==> src/rtl/ldce_bank_arb.sv <==
// Round-robin arbiter and write sequencer for a shared bank of LDCE latches.
// Each access runs GE setup, a G (or CLR) open window, hold, then an ACK cycle.
module ldce_bank_arb #(
  parameter int NREQ     = 4,
  parameter int NBANK    = 4,
  parameter int DW       = 8,
  parameter int OPEN_CYC = 1,
  parameter int BW       = (NBANK > 1) ? $clog2(NBANK) : 1,
  parameter int IW       = $clog2(NREQ)
) (
  input  logic                CLK,
  input  logic                RST_N,
  input  logic [NREQ-1:0]     REQ,
  input  logic [NREQ-1:0]     REQ_CLR,
  input  logic [NREQ*BW-1:0]  REQ_BANK,
  input  logic [NREQ*DW-1:0]  REQ_DATA,
  output logic [NREQ-1:0]     ACK,
  output logic                ERR,
  output logic [IW-1:0]       GNT_ID,
  output logic                BUSY,
  output logic [DW-1:0]       LAT_D,
  output logic                LAT_G,
  output logic [NBANK-1:0]    LAT_GE,
  output logic [NBANK-1:0]    LAT_CLR
);

  typedef enum logic [2:0] {
    S_IDLE,
    S_SETUP,
    S_OPEN,
    S_HOLD,
    S_DONE
  } state_t;

  state_t          state, nxt;
  logic [IW-1:0]   ptr;
  logic [4:0]      cnt, cnt_n;
  logic            t_clr, f_clr;
  logic [BW-1:0]   t_bank, f_bank;

  logic [2*NREQ-1:0] dbl;
  logic [NREQ-1:0]   rot;
  logic              found;
  logic [IW-1:0]     win;
  logic [DW-1:0]     win_data;

  logic [NBANK-1:0]  oh;
  logic              in_rng;

  logic [NREQ-1:0]   ack_n;
  logic              err_n, busy_n, g_n;
  logic [DW-1:0]     d_n;
  logic [NBANK-1:0]  ge_n, clr_n;

  // Rotate requests so bit 0 is the requester just after ptr; lowest set bit wins.
  always_comb begin
    dbl      = {REQ, REQ};
    rot      = NREQ'(dbl >> (32'(ptr) + 32'd1));
    found    = 1'b0;
    win      = '0;
    win_data = '0;
    for (int unsigned j = 0; j < NREQ; j++) begin
      if (!found && rot[j]) begin
        found = 1'b1;
        win   = IW'((32'(ptr) + 32'd1 + j) % NREQ);
      end
    end
    f_clr  = t_clr;
    f_bank = t_bank;
    if (state == S_IDLE) begin
      for (int unsigned i = 0; i < NREQ; i++) begin
        if (IW'(i) == win) begin
          f_clr    = REQ_CLR[i];
          f_bank   = REQ_BANK[i*BW +: BW];
          win_data = REQ_DATA[i*DW +: DW];
        end
      end
    end
  end

  always_comb begin
    nxt   = state;
    cnt_n = cnt;
    case (state)
      S_IDLE:  if (found) nxt = S_SETUP;
      S_SETUP: begin
        nxt   = S_OPEN;
        cnt_n = '0;
      end
      S_OPEN: begin
        if (cnt == 5'(OPEN_CYC - 1)) nxt = S_HOLD;
        else cnt_n = cnt + 5'd1;
      end
      S_HOLD:  nxt = S_DONE;
      S_DONE:  nxt = S_IDLE;
      default: nxt = S_IDLE;
    endcase
  end

  // Outputs are computed from the next state and registered, so each output
  // changes on the same edge as the state it belongs to.
  always_comb begin
    oh = '0;
    for (int unsigned b = 0; b < NBANK; b++) oh[b] = (32'(f_bank) == b);
    in_rng = (32'(f_bank) < NBANK);

    d_n = (state == S_IDLE && found) ? win_data : LAT_D;
    g_n = (nxt == S_OPEN) && !f_clr;
    ge_n = '0;
    if (nxt == S_SETUP || ((nxt == S_OPEN || nxt == S_HOLD) && !f_clr))
      ge_n = oh;
    clr_n = '0;
    if (nxt == S_OPEN && f_clr) clr_n = oh;
    ack_n = '0;
    for (int unsigned i = 0; i < NREQ; i++)
      ack_n[i] = (nxt == S_DONE) && (IW'(i) == GNT_ID);
    err_n  = (nxt == S_DONE) && !in_rng;
    busy_n = (nxt != S_IDLE);
  end

  always_ff @(posedge CLK or negedge RST_N) begin
    if (!RST_N) begin
      state   <= S_IDLE;
      ptr     <= IW'(NREQ - 1);
      cnt     <= '0;
      t_clr   <= 1'b0;
      t_bank  <= '0;
      GNT_ID  <= '0;
      ACK     <= '0;
      ERR     <= 1'b0;
      BUSY    <= 1'b0;
      LAT_D   <= '0;
      LAT_G   <= 1'b0;
      LAT_GE  <= '0;
      LAT_CLR <= '0;
    end else begin
      state <= nxt;
      cnt   <= cnt_n;
      if (state == S_IDLE && found) begin
        ptr    <= win;
        GNT_ID <= win;
        t_clr  <= f_clr;
        t_bank <= f_bank;
      end
      ACK     <= ack_n;
      ERR     <= err_n;
      BUSY    <= busy_n;
      LAT_D   <= d_n;
      LAT_G   <= g_n;
      LAT_GE  <= ge_n;
      LAT_CLR <= clr_n;
    end
  end

endmodule

==> config.mk <==
export PLATFORM = ihp-sg13g2
export DESIGN_NAME = ldce_bank_arb
export DESIGN_NICKNAME = d
export VERILOG_FILES = /design/src/rtl/ldce_bank_arb.sv
export SDC_FILE = /design/constraint.sdc
export NUM_CORES = 1
export LEC_CHECK = 0
export BUFFER_PORTS_ARGS = -buffer_cell sg13g2_buf_4
export CORE_ASPECT_RATIO = 0.6
export CORE_MARGIN = 20
export CORE_UTILIZATION = 51
export DETAILED_ROUTE_END_ITERATION = 7
export GPL_TIMING_DRIVEN = 0
export PLACE_DENSITY_LB_ADDON = 0.1
export SKIP_LAST_GASP = 1
export SLEW_MARGIN = 20
export SYNTH_ARGS = -nofsm -noshare
export SYNTH_HDL_FRONTEND = slang
export SYNTH_SLANG_ARGS = --single-unit
==> constraint.sdc <==
create_clock -name CLK -period 2 [get_ports CLK]
set_clock_uncertainty 0.15 [all_clocks]
set_input_delay 0.5 -clock CLK [delete_from_list [all_inputs] [get_ports CLK]]
set_output_delay 0.5 -clock CLK [all_outputs]
set_load 0.1 [all_outputs]
After elaboration in Yosys (flattened, before gate mapping) --
Cells that the tools add are included.
Operators by class: $add $sub $neg 5, equality and inequality tests 17, shift operators 1, mux-type cells 30, reduce and logical (&&, ||, !) cells 25
Operator list (number):
- two-way mux 8 bit | 5
- two-way mux 2 bit | 9
- == test 3 x 2 -> 1 bit (second input constant) | 4
- case mux 3 bit (4 select lines) | 1
- logical AND 1 bit | 11
- case mux 5 bit (2 select lines) | 1
- two-way mux 1 bit | 9
- == test 2 bit (first input constant) | 4
- two-way mux 4 bit | 2
- >> shifter 8 x 3 -> 4 bit | 1
- == test 3 x 1 -> 1 bit (second input constant) | 2
- logical NOT 2 bit | 3
- two-way mux 3 bit | 2
- adder 5 x 1 -> 5 bit (second input constant) | 1
- logical NOT 5 bit | 1
- two-way mux 5 bit | 1
- adder 2 bit (second input constant) | 2
- == test 1 x 2 -> 1 bit (first input constant) | 2
- == test 2 bit (second input constant) | 2
- logical NOT 1 bit | 4
- adder 2 x 1 -> 3 bit (second input constant) | 1
- == test 3 bit (second input constant) | 1
- logical NOT 3 bit | 1
- nonzero test 3 bit | 1
- 6 further kinds | 7
Storage, ports and cells: register bits after elaboration 37, input bits 50, output and inout bits 25, word-level logic and storage cells 90

Depth between registers and ports, before layout --
depth in word-level cells 22, mapped depth 7, depth with buffers taken out 6

Worst setup path before layout --
No wires, ideal clock.
kind in2reg, start input port REQ[2], end register LAT_D[4], library setup time 0.126 ns, arrival 1.426 ns, data required time 1.724 ns, setup slack 0.298 ns, stages 7, path buffers 2, cells stage by stage nand2b_1 -> a21oi_1 -> nor3_1 -> buf_8 -> buf_2 -> mux4_1 -> mux2_1
Between the ends: word-level cells in the longest chain between the ends 17, elaborated cells on any way between the ends 25, those cells by class eq/ne (3); shift (1); mux (13); reduce/logical (8)
RTL lines:
- start: declaration | RTL line 13 | input logic [NREQ-1:0] REQ,
- >> shifter 8 x 3 -> 4 bit (*) | RTL line 58 | rot = NREQ'(dbl >> (32'(ptr) + 32'd1));
- two-way mux 1 bit | RTL line 63 | if (!found && rot[j]) begin
- logical NOT 1 bit | RTL line 63
- logical AND 1 bit | RTL line 63
- two-way mux 1 bit | RTL line 63
- logical NOT 1 bit | RTL line 63
- logical AND 1 bit | RTL line 63
- two-way mux 1 bit | RTL line 63
- logical NOT 1 bit | RTL line 63
- logical AND 1 bit | RTL line 63
- two-way mux 2 bit | RTL line 63
- logical NOT 2 bit | RTL line 72 | if (IW'(i) == win) begin
- two-way mux 8 bit (4 in series) | RTL line 72
- two-way mux 8 bit | RTL line 70 | if (state == S_IDLE) begin
- end signal: assignment | RTL line 148 | LAT_D <= d_n;
- end: declaration | RTL line 21 | output logic [DW-1:0] LAT_D,
Mark *: on every way between the ends. The rest lies on a longest branch, timed or not. A chain may end at the register's enable or synchronous reset.

Worst setup path in the final report --
start input port REQ[1], end register LAT_GE[2]
Between the ends: word-level cells in the longest chain between the ends 21, elaborated cells on any way between the ends 40, those cells by class eq/ne (7); shift (1); mux (21); reduce/logical (11)
RTL lines:
- >> shifter 8 x 3 -> 4 bit (*) | RTL line 58
- two-way mux 1 bit | RTL line 63
- logical NOT 1 bit | RTL line 63
- logical AND 1 bit | RTL line 63
- two-way mux 1 bit | RTL line 63
- logical NOT 1 bit | RTL line 63
- logical AND 1 bit | RTL line 63
- two-way mux 1 bit | RTL line 63
- (+3 left out)
- logical NOT 2 bit | RTL line 72
- two-way mux 1 bit (4 in series) | RTL line 72
- two-way mux 1 bit | RTL line 70
- logical NOT 1 bit | RTL line 110 | if (nxt == S_SETUP || ((nxt == S_OPEN || nxt == S_HOLD) && !f_clr))
- logical AND 1 bit | RTL line 110
- logical OR 1 bit | RTL line 110
- two-way mux 4 bit (*) | RTL line 110
- named net ge_n[2] | RTL line 53 | logic [NBANK-1:0] ge_n, clr_n;
- end signal: assignment | RTL line 150 | LAT_GE <= ge_n;
- end: declaration | RTL line 23 | output logic [NBANK-1:0] LAT_GE,
Mark *: on every way through the listed nets, which the timed path passes. The rest lies on a longest branch.

==> impl_metrics.env <==
export IMPL_fin_area_um2=4950
export IMPL_dp_cells=276
export IMPL_drive_gt1_share_pct=31.6
export IMPL_die_area_um2=15800
export IMPL_fin_crit_ns=1.88
export IMPL_grt_overflow_total=0
export IMPL_hold_ws_ns=0.138
export IMPL_dp_slack_ns=-0.215
export IMPL_routed_wl_mm=7.87
export IMPL_viasPerCell=6.00
export IMPL_yosysUniqueCellTypes=28
export IMPL_yosysSeqAreaShare_pct=49.6
export IMPL_synth_top_area_share_pct=49.6
export IMPL_portBuffers=73
export IMPL_drc=0
export IMPL_status="complete, no violations"
export IMPL_routed_wl_metal3_mm=3.66
export IMPL_grt_antenna_before_repair=0
export IMPL_criticalPathCategory="input pin to flop"
export IMPL_synth_nets=241
export IMPL_grt_pass1_vias=1873
export IMPL_ys_top_cells_by_area="dfrbpq_1 50%, mux4_1 11%, mux2_1 7.0%, nor2_1 3.8%, a21oi_1 3.7%"
export IMPL_top_level_ports=75
export IMPL_drtPass1Iterations=4
export IMPL_num_vias=1729
export IMPL_track_usage_pct=7.24
export IMPL_fin_crit_sh_pct=94.2
export IMPL_hold_class="flop to flop"
export IMPL_rsz0062_at_grt="no"
export IMPL_ys_seq_elements=37
export IMPL_die_x_um=149
export IMPL_drv_fanout=0
export IMPL_clockBufferDepth=2
export IMPL_cts_buffers=9
export IMPL_vdd_drop_max_mv=7.22
export IMPL_final_common_cell="buf_4"
export IMPL_ff_latch_area_um2=1810
export IMPL_start_util_pct=55.4
export IMPL_yosysWarnings=1
export IMPL_drv_slew=0
export IMPL_cts_tree="built"
export IMPL_dpl_cell_area_um2=4800
export IMPL_routedWlPerCell_um=27.3
export IMPL_worst_ep_arrival_time_ns=1.81
export IMPL_layoutNonFillerInstCount=288
export IMPL_fmax_mhz=531
export IMPL_whs_path_depth=2
export IMPL_diodes=0
export IMPL_cts_clk_slew_worst_paths_ns=0.04
export IMPL_cap_viol_max_count=0
export IMPL_grt_max_degree=9
export IMPL_synthCells=191
export IMPL_dp_hpwl_mm=6.51
export IMPL_p_leak_nw=145
export IMPL_cellPowerDensity_nw_per_um2=732
export IMPL_endpoint_kind="flop"
export IMPL_reg2reg_depth=8
export IMPL_clkSinkCount=37
export IMPL_core_area_um2=6590
export IMPL_crit_required_ns=1.92
export IMPL_postCtsHoldBufs=0
export IMPL_slew_headroom_pct=83.9
export IMPL_cts_root_buffer="buf_4"
export IMPL_fillers=275
export IMPL_n_tap_cell=0
export IMPL_setup_violations=0
export IMPL_wl_metal2_mm=4.08
export IMPL_die_y_um=106
export IMPL_fin_nets=337
export IMPL_multi_input_area_um2=1640
export IMPL_dr_wl_metal4_um=114
export IMPL_clkLatencyLatePin_ns=0.22
export IMPL_area_growth_pct=35.5
export IMPL_place_gp_congestion=0.540
export IMPL_worst_slew_pin_slew_ns=0.403
export IMPL_htree_levels=3
export IMPL_setup_ws_ns=0.115
export IMPL_worstSetupStartpointType="input pin"
export IMPL_finalCoreUtilization_pct=75.1
export IMPL_synth_largest_area_cell="dfrbpq_1"
export IMPL_layout_common_cells="83 x buf_4, 37 x dfrbpq_1, 19 x nor2_1"
export IMPL_critical_path_max_fanout=8
export IMPL_syn_area_per_cell_um2=19.1
export IMPL_drt_iter0_markers=76
export IMPL_top_layer="Metal5"
export IMPL_antenna_left=0
export IMPL_grt_first_pass_wirelength_mm=12.4
export IMPL_hold_violations=0
export IMPL_syn_cell_area_um2=3650
export IMPL_num_rows=16
## layout make-up
type                            instances  area share, %
Clock buffer                            9           2.64
Inverter                               13           1.43
Clock inverter                          3          0.330
Sequential cell                        37           36.6
Timing Repair Buffer                   85           23.2
Buffer                                  9           2.53
Tie cell                                1          0.147
Multi-Input combinational cell        131           33.1
## cell usage after synthesis
cell type and number:
nand2b_1 5, nor3_2 1, nor4_1 6, buf_4 1
mux4_1 11, nor3_1 10, or3_1 1, and3_1 1
nor2_1 19, or2_1 1, a21o_1 2, a21oi_1 15
o21ai_1 14, buf_1 3, nor2b_1 4, a221oi_1 1
buf_8 3, dfrbpq_1 37, a22oi_1 4, nand2_1 12
inv_1 13, nand3b_1 2, buf_2 2, tielo 1
mux2_1 14, and2_1 5, nand4_1 2, and2_2 1
## critical path, cell delays in order
cell and delay (ns):
buf_4 0.07, or2_1 0.11, a221oi_1 0.29, buf_8 0.17, buf_2 0.17, and2_2 0.17, o21ai_1 0.09, and3_1 0.12
nor3_1 0.12
## stage by stage
step	power, mW	TNS, ns
final	3.62	0
after floorplan	2.82	0
after global placement	3.23	0
after CTS	3.64	0
after detailed placement	3.29	-1.56
after global routing	3.79	0
## cell families after synthesis
group / Yosys count / share of synthesized area [%]
flops: 37 / 49.6
simple gates: 70 / 16.9
buf+inv: 22 / 5.37
compound gates: 36 / 9.48
other cells: 1 / 0.199
mux: 25 / 18.4
## worst paths after layout
path / startpoint / end / slack [ns]
max: REQ[1] / LAT_GE[2]$_DFF_PN0_ / 0.12
min: t_bank[0]$_DFFE_PN0P_ / t_bank[0]$_DFFE_PN0P_ / 0.14
max reg2reg: ptr[0]$_DFFE_PN1P_ / LAT_GE[2]$_DFF_PN0_ / 0.27
min reg2reg: t_bank[0]$_DFFE_PN0P_ / t_bank[0]$_DFFE_PN0P_ / 0.14
max in group asynchronous: RST_N / LAT_CLR[1]$_DFF_PN0_ / 0.74
min in group asynchronous: RST_N / LAT_GE[0]$_DFF_PN0_ / 0.47
## state kept, by name, indices dropped and copies added, names as in the netlist
register and count:
BUSY 1, LAT_GE 4, t_clr 1, t_bank 2
LAT_CLR 4, LAT_G 1, ACK 4, GNT_ID 2
cnt 5, ptr 2, state 3, LAT_D 8
## power breakdown
part | switching, mW | internal [mW]
Clock | 0.172 | 0.169
Combinational | 1.08 | 0.756
Sequential | 0.0997 | 1.35
Total | 1.35 | 2.27
## repair_timing
action / 4_1_cts / 5_1_grt
setup endpoints to repair: 0 / 6
resized for setup: 0 / 1
setup buffers: 0 / 0
## metal layers
metal,track usage [%],vias up
Metal5,0,-
Metal4,0,2
Metal3,12.1,39
Metal2,17.5,776
Metal1,-,912
Note: power is estimated with default switching activity, not from simulation.
